### config.mk
export PLATFORM = ihp-sg13g2
export DESIGN_NAME = spell_io_arbiter
export DESIGN_NICKNAME = d
export VERILOG_FILES = /design/src/rtl/spell_io_arbiter_pkg.sv /design/src/rtl/spell_io_arbiter_rr_arb2.sv /design/src/rtl/spell_io_arbiter.sv
export SDC_FILE = /design/constraint.sdc
export NUM_CORES = 1
export LEC_CHECK = 0
export ABC_AREA = 0
export BUFFER_PORTS_ARGS = -buffer_cell sg13g2_buf_2
export CAP_MARGIN = 20
export CORE_ASPECT_RATIO = 0.5
export CORE_UTILIZATION = 56
export CTS_CLUSTER_SIZE = 8
export DETAILED_ROUTE_END_ITERATION = 7
export GPL_TIMING_DRIVEN = 0
export PLACE_DENSITY = 0.87
export SLEW_MARGIN = 20
export SYNTH_ARGS = -nofsm -noshare
export SYNTH_HDL_FRONTEND = slang
export SYNTH_SLANG_ARGS = --single-unit
### constraint.sdc
create_clock -name clk -period 2.5 [get_ports clk]
set_input_delay 0.125 -clock clk [delete_from_list [all_inputs] [get_ports clk]]
set_output_delay 0.125 -clock clk [all_outputs]
set_load 0.005 [all_outputs]
### src/rtl/spell_io_arbiter_pkg.sv
// Shared definitions for the SPELL IO-port arbiter: register map, state encoding, defaults.
// Imported by the arbiter top and its round-robin picker.
package spell_io_pkg;

    localparam logic [7:0] REG_PIN  = 8'h36;
    localparam logic [7:0] REG_DDR  = 8'h37;
    localparam logic [7:0] REG_PORT = 8'h38;

    localparam logic [7:0] ERR_DATA_DEFAULT = 8'hFF;

    typedef enum logic [1:0] {
        IDLE = 2'd0,
        BUSY = 2'd1,
        GAP  = 2'd2
    } state_t;

endpackage

### src/rtl/spell_io_arbiter_rr_arb2.sv
// Combinational two-way round-robin picker; on a tie the requester that did not win last time gets it.
// Kept generic so other shared peripherals can reuse it.
module spell_rr_arb2
    import spell_io_pkg::*;
(
    input  logic [1:0] req_i,
    input  logic [1:0] mask_i,
    input  logic       last_grant_i,
    output logic       valid_o,
    output logic       idx_o
);

    logic [1:0] cand;

    always_comb begin
        cand    = req_i & ~mask_i;
        valid_o = |cand;
        idx_o   = (cand == 2'b11) ? ~last_grant_i : cand[1];
    end

endmodule

### src/rtl/spell_io_arbiter.sv
// Arbitrates the single IO-register port between the SPELL core (0) and the debug/loader port (1),
// one transaction at a time, with a forced select-low cycle between transactions.
module spell_io_arbiter
    import spell_io_pkg::*;
#(
    parameter int unsigned TIMEOUT  = 15,   // legal 2..255
    parameter logic [7:0]  ERR_DATA = ERR_DATA_DEFAULT
) (
    input  logic       clk,
    input  logic       rst_n,
    input  logic       req0_i,
    input  logic       req1_i,
    input  logic [7:0] addr0_i,
    input  logic [7:0] addr1_i,
    input  logic [7:0] wdata0_i,
    input  logic [7:0] wdata1_i,
    input  logic       write0_i,
    input  logic       write1_i,
    output logic       ack0_o,
    output logic       ack1_o,
    output logic [7:0] rdata0_o,
    output logic [7:0] rdata1_o,
    output logic       err0_o,
    output logic       err1_o,
    output logic       mem_select_o,
    output logic [7:0] mem_addr_o,
    output logic [7:0] mem_wdata_o,
    output logic       mem_write_o,
    input  logic [7:0] mem_rdata_i,
    input  logic       mem_ready_i,
    output logic       busy_o,
    output logic       grant_o
);

    localparam logic [7:0] CNT_LAST = 8'(TIMEOUT - 1);

    state_t     state_q, state_d;
    logic       last_grant_q, last_grant_d;
    logic       grant_q, grant_d;
    logic [7:0] cnt_q, cnt_d;
    logic [1:0] ack_q, ack_d;
    logic [1:0] err_q, err_d;
    logic [7:0] rdata0_q, rdata0_d;
    logic [7:0] rdata1_q, rdata1_d;
    logic       sel_q, sel_d;
    logic [7:0] maddr_q, maddr_d;
    logic [7:0] mwdata_q, mwdata_d;
    logic       mwrite_q, mwrite_d;
    logic       busy_q, busy_d;

    logic [1:0] arb_mask;
    logic       arb_valid;
    logic       arb_idx;

    // The requester acked in GAP is still holding req this cycle, so keep it out of the pick.
    assign arb_mask = (state_q == GAP) ? (grant_q ? 2'b10 : 2'b01) : 2'b00;

    spell_rr_arb2 u_arb (
        .req_i        ({req1_i, req0_i}),
        .mask_i       (arb_mask),
        .last_grant_i (last_grant_q),
        .valid_o      (arb_valid),
        .idx_o        (arb_idx)
    );

    always_comb begin
        state_d      = state_q;
        last_grant_d = last_grant_q;
        grant_d      = grant_q;
        cnt_d        = cnt_q;
        ack_d        = 2'b00;
        err_d        = 2'b00;
        rdata0_d     = rdata0_q;
        rdata1_d     = rdata1_q;
        sel_d        = sel_q;
        maddr_d      = maddr_q;
        mwdata_d     = mwdata_q;
        mwrite_d     = mwrite_q;

        case (state_q)
            IDLE, GAP: begin
                if (arb_valid) begin
                    grant_d      = arb_idx;
                    last_grant_d = arb_idx;
                    maddr_d      = arb_idx ? addr1_i  : addr0_i;
                    mwdata_d     = arb_idx ? wdata1_i : wdata0_i;
                    mwrite_d     = arb_idx ? write1_i : write0_i;
                    sel_d        = 1'b1;
                    cnt_d        = 8'd0;
                    state_d      = BUSY;
                end else begin
                    sel_d   = 1'b0;
                    state_d = IDLE;
                end
            end
            BUSY: begin
                if (mem_ready_i) begin
                    if (grant_q) rdata1_d = mem_rdata_i;
                    else         rdata0_d = mem_rdata_i;
                    ack_d[grant_q] = 1'b1;
                    sel_d          = 1'b0;
                    state_d        = GAP;
                end else if (cnt_q == CNT_LAST) begin
                    // A timed-out write leaves the requester's last read data untouched.
                    if (!mwrite_q) begin
                        if (grant_q) rdata1_d = ERR_DATA;
                        else         rdata0_d = ERR_DATA;
                    end
                    ack_d[grant_q] = 1'b1;
                    err_d[grant_q] = 1'b1;
                    sel_d          = 1'b0;
                    state_d        = GAP;
                end else begin
                    cnt_d = cnt_q + 8'd1;
                end
            end
            default: begin
                sel_d   = 1'b0;
                state_d = IDLE;
            end
        endcase

        busy_d = (state_d != IDLE);
    end

    always_ff @(posedge clk) begin
        if (!rst_n) begin
            state_q      <= IDLE;
            last_grant_q <= 1'b1;
            grant_q      <= 1'b0;
            cnt_q        <= 8'd0;
            ack_q        <= 2'b00;
            err_q        <= 2'b00;
            rdata0_q     <= 8'd0;
            rdata1_q     <= 8'd0;
            sel_q        <= 1'b0;
            maddr_q      <= 8'd0;
            mwdata_q     <= 8'd0;
            mwrite_q     <= 1'b0;
            busy_q       <= 1'b0;
        end else begin
            state_q      <= state_d;
            last_grant_q <= last_grant_d;
            grant_q      <= grant_d;
            cnt_q        <= cnt_d;
            ack_q        <= ack_d;
            err_q        <= err_d;
            rdata0_q     <= rdata0_d;
            rdata1_q     <= rdata1_d;
            sel_q        <= sel_d;
            maddr_q      <= maddr_d;
            mwdata_q     <= mwdata_d;
            mwrite_q     <= mwrite_d;
            busy_q       <= busy_d;
        end
    end

    assign ack0_o       = ack_q[0];
    assign ack1_o       = ack_q[1];
    assign err0_o       = err_q[0];
    assign err1_o       = err_q[1];
    assign rdata0_o     = rdata0_q;
    assign rdata1_o     = rdata1_q;
    assign mem_select_o = sel_q;
    assign mem_addr_o   = maddr_q;
    assign mem_wdata_o  = mwdata_q;
    assign mem_write_o  = mwrite_q;
    assign busy_o       = busy_q;
    assign grant_o      = grant_q;

endmodule

==> impl_metrics.env, run 1 <==
export IMPL_status="finished clean"
export IMPL_p_per_area_nw_per_um2=283
export IMPL_port_buffers=86
export IMPL_grt_overflow=0
export IMPL_endpoint_kind="register"
export IMPL_drc=0
export IMPL_die_y_um=98.9
export IMPL_crit_required_ns=2.61
export IMPL_track_usage_pct=8.45
export IMPL_startpoint="grant_o$_SDFFE_PN0P_"
export IMPL_skew_ns=0.00538
export IMPL_cts_max_path_buffers=2
export IMPL_grt_pass1_wl_mm=15.1
export IMPL_synth_seq_cells=51
export IMPL_drtPass1Iterations=4
export IMPL_fin_tns_setup_ns=0
export IMPL_cts_resized=0
export IMPL_mostFrequentLayoutCells="88 x buf_2, 51 x dfrbpq_1, 51 x tiehi"
export IMPL_dp_hpwl_mm=7.70
export IMPL_hold_viol=0
export IMPL_tap_cells=0
export IMPL_dieArea_um2=16100
export IMPL_p_leak_nw=145
export IMPL_cp_arrival_ns=1.79
export IMPL_ys_seq_area_share_pct=54.7
export IMPL_drtIter0Drc=148
export IMPL_final_common_cell="buf_2"
export IMPL_numCtsBuffers=9
export IMPL_cts_sinks=51
export IMPL_peakVddDrop_uv=2700
export IMPL_critPathMaxFanout=8
export IMPL_post_place_ws_ns=0.853
export IMPL_grt_antenna_before_repair=0
export IMPL_cts_hold_buffers=0
export IMPL_regArea_um2=2500
export IMPL_vias=2251
export IMPL_hold_path_class="in -> reg"
export IMPL_drv_slew=0
export IMPL_drv_fanout=0
export IMPL_gp_congestion=0.570
export IMPL_nFillCells=325
export IMPL_max_freq_ghz=0.596
export IMPL_synth_cell_types=32
export IMPL_core_area_um2=7690
export IMPL_insertion_delay_ns=0.23
export IMPL_setup_viol=0
export IMPL_layout_nets=476
export IMPL_rows=16
export IMPL_synthCells=267
export IMPL_rsz0062_at_grt="no"
export IMPL_viasPerCell=5.21
export IMPL_ant_nets=0
export IMPL_avgSynthCellArea_um2=17.1
export IMPL_r2r_start="grant_o$_SDFFE_PN0P_"
export IMPL_crit_chain="inv_1 -> nor2_1 -> nand3b_1 -> buf_4 -> buf_1 -> buf_4 -> buf_1 -> mux2_1 -> a21oi_1"
export IMPL_area_growth_synth_to_final_pct=30.8
export IMPL_min_from="rst_n"
export IMPL_antenna_cells=0
export IMPL_synth_warnings=1
export IMPL_ioPinCount=87
export IMPL_synth_area_um2=4570
export IMPL_path_clk_slew_ns=0.05
export IMPL_grt_pass1_vias=2350
export IMPL_tightest_slew_ns=0.233
export IMPL_max_stage_delay_ns=0.28
export IMPL_slew_headroom_pct=90.7
export IMPL_root_buffer="buf_4"
export IMPL_grt_max_degree=9
export IMPL_cts_tree="done"
export IMPL_routed_wl_mm=9.51
export IMPL_chipWidth_um=163
export IMPL_layout_drive_gt1_share_pct=25.0
export IMPL_slowest_stage="dfrbpq_1"
export IMPL_fin_ws_ns=0.821
export IMPL_initial_core_util_pct=59.4
export IMPL_period_needed_ns=1.68
export IMPL_cts_post_setup_buffers_inserted=0
export IMPL_cap_viol_max_count=0
export IMPL_cp_start_kind="register"
export IMPL_multi_input_area_um2=1660
export IMPL_wl_per_cell_um=22.0
export IMPL_path_class="reg -> reg"
export IMPL_period_share_pct=67.2
export IMPL_htreeDepth=3
## cells in the mapped netlist (all sizes together)
master / number / share of area, %
dfrbpq: 51 / 55
o21ai: 46 / 9.1
inv: 39 / 4.6
a21oi: 24 / 4.8
nand3: 22 / 4.4
mux2: 18 / 7.1
buf: 16 / 4.1
nor2: 15 / 2.5
nand2b: 6 / 1.3
and2: 5 / 0.99
xor2: 4 / 1.3
and4: 2 / 0.67
nand2: 2 / 0.32
nand3b: 2 / 0.56
nand4: 2 / 0.48
nor2b: 2 / 0.40
or2: 2 / 0.40
or3: 2 / 0.60
a21o: 1 / 0.28
a22oi: 1 / 0.24
and3: 1 / 0.28
nor3: 1 / 0.20
nor4: 1 / 0.24
tiehi: 1 / 0.16
xnor2: 1 / 0.32
## cells by family (layout without fill, tap and decap cells)
family	Yosys count	count (layout)	share of synthesized area, %
other cells	1	51	0.159
xor+xnor	5	5	1.59
mux	18	18	7.15
simple gates	65	65	13.3
flops	51	51	54.7
buf+inv	55	170	8.77
compound gates	72	72	14.4
## flip-flops by register name (all words and copies together), names as in the netlist, 2 cells and up
name and flops:
ack_q 2, cnt_q 8, err_q 2, mem_addr_o 8, mem_wdata_o 8, rdata0_o 8
rdata1_o 8, state_q 2
## metal layers
| layer | GRT usage (%) | up-vias | wire (um) | part of all wire [%] |
|---|---|---|---|---|
| Metal3 | 13.2 | 39 | 4220 | 44 |
| Metal1 | - | 1215 | - | - |
| Metal2 | 21.7 | 997 | 5120 | 54 |
| Metal4 | 0 | 0 | 166 | 1.7 |
| Metal5 | 0 | - | 0 | 0 |
## layout make-up
class | count | area share [%]
plain buffers | 16 | 3.16
clock buffers | 9 | 2.18
clock inverters | 5 | 0.455
inverters | 39 | 3.55
multi-input cells | 160 | 27.8
flip-flops and latches | 51 | 41.8
tie cells | 51 | 6.19
repair buffers | 101 | 14.9
## final timing paths
kind                                                     to  slack, ns  cells past startpoint
worst min-delay path                  state_q[1]$_SDFF_PN0_       0.08                      3
worst min register to register     rdata1_o[6]$_SDFFE_PN0P_       0.29                      2
worst max register to register  mem_wdata_o[6]$_SDFFE_PN0P_       0.82                      9
worst max-delay path            mem_wdata_o[6]$_SDFFE_PN0P_       0.82                      9
## worst max-delay path: cells and delay by family, from the launching register on
family	cells	cell delay, ns
muxes	1	0.21
and+or+nand+nor	2	0.17
DFF	1	0.28
buffers and inverters	5	0.81
AOI/OAI and AO/OA	1	0.08
## report_power, final
part           internal [mW]  switching (mW)
combinational         0.0982           0.102
clock                  0.139           0.175
sequential              1.16          0.0199
## per-stage QoR
stage               cells  instance area (um2)  hold slack (ns)  power (mW)  utilization, %
global route          432                 5980           0.0486        1.76            77.7
finish                432                 5980           0.0758        1.69            77.7
detailed placement    418                 5820            0.280        1.39            75.7
CTS                   432                 5980           0.0627        1.70            77.7
floorplan             317                 4930            0.223        1.30               -
global placement      403                 5710            0.274        1.37            74.3
No activity file was read; power rests on OpenSTA's default activity.
==> run 2, diff against run 1 <==
--- a/config.mk
+++ b/config.mk
@@ -9,11 +9,11 @@
 export BUFFER_PORTS_ARGS = -buffer_cell sg13g2_buf_2
 export CAP_MARGIN = 20
 export CORE_ASPECT_RATIO = 0.5
-export CORE_UTILIZATION = 56
+export CORE_UTILIZATION = 47
 export CTS_CLUSTER_SIZE = 8
 export DETAILED_ROUTE_END_ITERATION = 7
 export GPL_TIMING_DRIVEN = 0
-export PLACE_DENSITY = 0.87
+export PLACE_DENSITY = 0.78
 export SLEW_MARGIN = 20
 export SYNTH_ARGS = -nofsm -noshare
 export SYNTH_HDL_FRONTEND = slang
==> constraint.sdc (replaced) <==
create_clock -name clk -period 1.4 [get_ports clk]
set_input_delay 0.07 -clock clk [delete_from_list [all_inputs] [get_ports clk]]
set_output_delay 0.07 -clock clk [all_outputs]
set_load 0.005 [all_outputs]
==> run 2 against run 1 <==
Sequential power grew 79%. Critical path type unchanged. Sequential share of layout area fell by 0.74 points. Non-clock buffer count unchanged. Hold slack better by 0.014 ns. Critical path depth shrank 1. Clock skew shrank 0.0031 ns. Flip-flop and latch count unchanged. Largest power group unchanged.
==> impl_metrics.env, run 2 (synthesis results as in run 1) <==
export IMPL_status="finished clean"
export IMPL_path_clk_slew_ns=0.03
export IMPL_drv_slew=0
export IMPL_grt_use_metal3_pct=11.2
export IMPL_dp_hpwl_mm=7.79
export IMPL_final_core_util_pct=64.4
export IMPL_final_common_cell="buf_2"
export IMPL_cts_post_setup_buffers_inserted=0
export IMPL_setup_viol=0
export IMPL_path_class="reg -> reg"
export IMPL_crit_chain="or2_1 -> nor4_2 -> o21ai_1 -> buf_4 -> buf_8 -> buf_1 -> nand3_1 -> o21ai_1"
export IMPL_ant_nets=0
export IMPL_max_freq_ghz=0.769
export IMPL_max_stage_delay_ns=0.26
export IMPL_tap_cells=0
export IMPL_cts_sinks=51
export IMPL_chipWidth_um=174
export IMPL_peakVddDrop_uv=7100
export IMPL_cpLargestDelayFamily="buffers and inverters"
export IMPL_p_per_area_nw_per_um2=544
export IMPL_fin_ws_ns=0.0988
export IMPL_multi_input_area_um2=1670
export IMPL_cp_arrival_ns=1.35
export IMPL_core_area_um2=9470
export IMPL_grt_antenna_before_repair=0
export IMPL_drc=0
export IMPL_grt_overflow=0
export IMPL_routed_wl_mm=9.61
export IMPL_grt_util_metal4_pct=0.466
export IMPL_period_needed_ns=1.30
export IMPL_nFillCells=492
export IMPL_grt_pass1_wl_mm=15.5
export IMPL_slew_headroom_pct=90.1
export IMPL_slowest_stage="dfrbpq_1"
export IMPL_insertion_delay_ns=0.17
export IMPL_initial_core_util_pct=48.3
export IMPL_wl_per_cell_um=22.2
export IMPL_p_leak_nw=245
export IMPL_skew_ns=0.00232
export IMPL_crit_required_ns=1.44
export IMPL_hold_path_class="in -> reg"
export IMPL_busiest_layer="Metal2"
export IMPL_dpl_cell_count=418
export IMPL_grt_use_metal2_pct=19.5
export IMPL_grt_pass1_vias=2445
export IMPL_layout_drive_gt1_share_pct=26.9
export IMPL_cap_viol_max_count=0
export IMPL_cpMostUsedCell="o21ai_1"
export IMPL_port_buffers=86
export IMPL_drtIter0Drc=164
export IMPL_viasPerCell=5.11
export IMPL_ioPinCount=87
export IMPL_root_buffer="buf_8"
export IMPL_track_usage_pct=7.49
export IMPL_tightest_slew_ns=0.248
export IMPL_period_share_pct=92.9
export IMPL_layout_nets=476
export IMPL_endpoint_kind="register"
export IMPL_regArea_um2=2500
export IMPL_htreeDepth=3
export IMPL_cp_start_kind="register"
export IMPL_hold_viol=0
export IMPL_die_y_um=105
export IMPL_crit_buf_inv=3
export IMPL_cts_max_path_buffers=2
export IMPL_cts_hold_buffers=0
export IMPL_antenna_cells=0
export IMPL_drtPass1Iterations=4
export IMPL_critPathMaxFanout=8
export IMPL_area_growth_synth_to_final_pct=33.4
export IMPL_gp_congestion=0.565
export IMPL_rows=18
export IMPL_cts_tree="done"
export IMPL_rsz0062_at_grt="no"
export IMPL_dieArea_um2=18300
export IMPL_layoutNonFillerInstCount=432
export IMPL_numCtsBuffers=9
export IMPL_vias=2209
export IMPL_mostFrequentLayoutCells="90 x buf_2, 51 x tiehi, 49 x dfrbpq_1"
export IMPL_grt_max_degree=9
export IMPL_post_place_ws_ns=-0.238
export IMPL_drv_fanout=0
[run 2: changes by cell type in the layout (fill, tap and decap cells not counted)]
cell | before | now
buf_1 | 22 | 18
buf_2 | 88 | 90
buf_4 | 14 | 7
buf_8 | 2 | 11
dfrbpq_1 | 51 | 49
dfrbpq_2 | 0 | 2
inv_1 | 44 | 43
inv_2 | 0 | 1
nor4_1 | 1 | 0
nor4_2 | 0 | 1
[run 2: worst paths after layout]
kind / depth (start not counted) / to / slack, ns / from
hold reg to reg: 2 / rdata1_o[7]$_SDFFE_PN0P_ / 0.29 / rdata1_o[7]$_SDFFE_PN0P_
setup reg to reg: 8 / rdata1_o[5]$_SDFFE_PN0P_ / 0.1 / cnt_q[0]$_SDFFE_PN0P_
hold / removal: 3 / state_q[1]$_SDFF_PN0_ / 0.09 / rst_n
setup / recovery: 8 / rdata1_o[5]$_SDFFE_PN0P_ / 0.1 / cnt_q[0]$_SDFFE_PN0P_
[run 2: what timing repair did]
| action | 4_1_cts | 5_1_grt |
|---|---|---|
| endpoints found under the setup margin | 10 | 22 |
| endpoints found under the hold margin | 0 | 0 |
| pin swaps | 0 | 1 |
| resized for setup | 5 | 5 |
[run 2: cell type report]
type / count / share of cell area (%)
tie: 51 / 6.07
inverter: 39 / 3.51
multi-input combinational: 160 / 27.5
clock inverter: 5 / 0.446
clock buffer: 9 / 3.48
sequential: 51 / 41.0
timing repair buffer: 101 / 14.9
buffer: 16 / 3.10
[run 2: power breakdown]
part | total (mW) | switching [mW] | internal [mW]
clock | 0.840 | 0.356 | 0.484
sequential | 2.11 | 0.0335 | 2.08
combinational | 0.362 | 0.182 | 0.180
total | 3.31 | 0.571 | 2.74
[run 2: metal layers]
| metal | routed length, um | share of wire (%) |
|---|---|---|
| Metal2 | 5380 | 56 |
| Metal3 | 3960 | 41 |
| Metal4 | 265 | 2.8 |
| Metal5 | 0 | 0 |
[run 2: tightest hold or removal path: cells and delay by family]
family,cells,cell delay (ns)
buf+inv,1,0.07
compound gates,1,0.05
simple gates,1,0.03
[run 2: per-stage QoR]
step / hold slack (ns) / setup TNS (ns) / total power, mW / area, um2
finish: 0.0902 / 0 / 3.31 / 6100
global placement: 0.259 / 0 / 2.46 / 5710
floorplan: 0.168 / 0 / 2.31 / 4930
CTS: 0.0792 / 0 / 3.33 / 6070
detailed placement: 0.270 / -1.90 / 2.48 / 5820
global route: 0.0795 / 0 / 3.44 / 6100
==> run 3, diff against run 2 <==
--- a/config.mk
+++ b/config.mk
@@ -13,7 +13,7 @@
 export CTS_CLUSTER_SIZE = 8
 export DETAILED_ROUTE_END_ITERATION = 7
 export GPL_TIMING_DRIVEN = 0
-export PLACE_DENSITY = 0.78
+export PLACE_DENSITY = 0.87
 export SLEW_MARGIN = 20
 export SYNTH_ARGS = -nofsm -noshare
 export SYNTH_HDL_FRONTEND = slang
==> constraint.sdc (replaced) <==
create_clock -name clk -period 1.4 [get_ports clk]
set_input_delay 0.21 -clock clk [delete_from_list [all_inputs] [get_ports clk]]
set_output_delay 0.21 -clock clk [all_outputs]
set_load 0.005 [all_outputs]
==> run 3 against run 2 <==
Clock power shrank 0.7%. Clock-buffer cell count unchanged. Critical path type unchanged. Design area increased by 0.12%. First-iteration DRC count shrank 32%. Power decreased by 0.13%. Register-to-register slack barely moved.
==> impl_metrics.env, run 3 (synthesis results as in run 1) <==
export IMPL_status="finished clean"
export IMPL_drc=0
export IMPL_cts_max_path_buffers=2
export IMPL_gp_congestion=0.545
export IMPL_port_buffers=86
export IMPL_min_from="rst_n"
export IMPL_cts_post_setup_buffers_inserted=0
export IMPL_grt_pass1_vias=2249
export IMPL_ant_nets=0
export IMPL_cap_viol_max_count=0
export IMPL_fin_hold_ws_ns=0.222
export IMPL_dp_hpwl_mm=7.69
export IMPL_viasPerCell=5.08
export IMPL_numCtsBuffers=9
export IMPL_mostFrequentLayoutCells="89 x buf_2, 51 x tiehi, 48 x dfrbpq_1"
export IMPL_drtPass1Iterations=4
export IMPL_max_freq_ghz=0.772
export IMPL_hold_depth=3
export IMPL_path_clk_slew_ns=0.03
export IMPL_ioPinCount=87
export IMPL_grt_pass1_wl_mm=14.8
export IMPL_totalPowerFinal_mw=3.31
export IMPL_tightest_slew_ns=0.210
export IMPL_grt_overflow=0
export IMPL_dieArea_um2=18300
export IMPL_layout_drive_gt1_share_pct=27.1
export IMPL_antenna_cells=0
export IMPL_insertion_delay_ns=0.17
export IMPL_drv_slew=0
export IMPL_reg2reg_depth=7
export IMPL_rsz0062_at_grt="no"
export IMPL_cts_tree="done"
export IMPL_routed_wl_mm=9.50
export IMPL_p_leak_nw=246
export IMPL_root_buffer="buf_8"
export IMPL_cp_start_kind="register"
export IMPL_r2r_start="cnt_q[0]$_SDFFE_PN0P_"
export IMPL_fin_ws_ns=0.105
export IMPL_slew_headroom_pct=91.6
export IMPL_path_class="reg -> reg"
export IMPL_skew_ns=0.00314
export IMPL_min_to="state_q[1]$_SDFF_PN0_"
export IMPL_period_share_pct=92.5
export IMPL_die_y_um=105
export IMPL_area_growth_synth_to_final_pct=33.5
export IMPL_tap_cells=0
export IMPL_hold_viol=0
export IMPL_vias=2194
export IMPL_cts_hold_buffers=0
export IMPL_dpl_cell_count=418
export IMPL_setup_viol=0
export IMPL_multi_input_area_um2=1670
export IMPL_wl_per_cell_um=22.0
export IMPL_htreeDepth=3
export IMPL_drv_fanout=0
export IMPL_cts_sinks=51
export IMPL_nFillCells=487
export IMPL_regArea_um2=2500
export IMPL_wl_metal4_um=165
export IMPL_worstReg2RegEnd="rdata1_o[6]$_SDFFE_PN0P_"
export IMPL_grt_antenna_before_repair=0
export IMPL_p_per_area_nw_per_um2=542
export IMPL_cp_arrival_ns=1.33
export IMPL_post_place_ws_ns=-0.249
export IMPL_endpoint_kind="register"
export IMPL_layout_nets=476
export IMPL_layoutNonFillerInstCount=432
export IMPL_final_common_cell="buf_2"
export IMPL_routed_top_layer="Metal4"
export IMPL_track_usage_pct=7.09
export IMPL_peakVddDrop_uv=4970
export IMPL_dr_wl_metal3_mm=3.97
export IMPL_rows=18
export IMPL_crit_required_ns=1.43
export IMPL_period_needed_ns=1.30
export IMPL_chipWidth_um=174
export IMPL_grt_max_degree=9
export IMPL_critPathMaxFanout=8
export IMPL_hold_path_class="in -> reg"
export IMPL_drtIter0Drc=112
export IMPL_initial_core_util_pct=48.3
export IMPL_fin_tns_setup_ns=0
export IMPL_metal2_length_mm=5.37
export IMPL_rrSetupSlack_ns=0.10
export IMPL_core_area_um2=9470
run 3: layout make-up:
type                       instances  share of cell area (%)
tie                               51                    6.06
timing repair buffer             101                    15.0
inverter                          39                    3.51
multi-input combinational        160                    27.4
clock inverter                     5                   0.446
sequential                        51                    41.0
clock buffer                       9                    3.48
buffer                            16                    3.09
run 3: how the worst max path moves through the flow:
stage,cells past startpoint,slack (ns),end,startpoint
6_report,7,0.10,rdata1_o[6]$_SDFFE_PN0P_,cnt_q[0]$_SDFFE_PN0P_
5_1_grt,9,0.01,mem_addr_o[6]$_SDFFE_PN0P_,state_q[0]$_SDFF_PN0_
4_1_cts,9,0.0008,mem_write_o$_SDFFE_PN0P_,grant_o$_SDFFE_PN0P_
3_5_place_dp,9,-0.25,mem_addr_o[5]$_SDFFE_PN0P_,grant_o$_SDFFE_PN0P_
3_3_place_gp,7,0.18,mem_addr_o[5]$_SDFFE_PN0P_,grant_o$_SDFFE_PN0P_
2_1_floorplan,7,0.37,mem_addr_o[0]$_SDFFE_PN0P_,grant_o$_SDFFE_PN0P_
run 3: layer usage:
metal	vias to the layer above	global-route usage, %
Metal3	45	10.5
Metal5	-	0
Metal2	943	19.0
Metal4	0	0.0776
Metal1	1206	-
run 3: timing repair:
item                                    CTS  global route
pin swaps                                 0             0
resized for setup                         4             8
endpoints found under the setup margin   10            23
run 3: where the power goes:
| part | total [mW] | switching (mW) | internal (mW) |
|---|---|---|---|
| logic | 0.362 | 0.180 | 0.181 |
| clock network | 0.834 | 0.350 | 0.484 |
| registers | 2.11 | 0.0344 | 2.08 |
run 3: stage by stage:
stage	utilization (%)	area [um2]
floorplan	-	4930
detailed placement	61.5	5820
global route	64.4	6100
CTS	64.1	6070
finish	64.4	6100
global placement	60.3	5710
run 3: worst max-delay path, cell delays in order, from the launching register on:
cell and delay [ns]:
dfrbpq_1 0.24, or2_1 0.16, nor4_2 0.18, o21ai_1 0.10
buf_4 0.11, buf_8 0.08, buf_1 0.15, o21ai_1 0.13
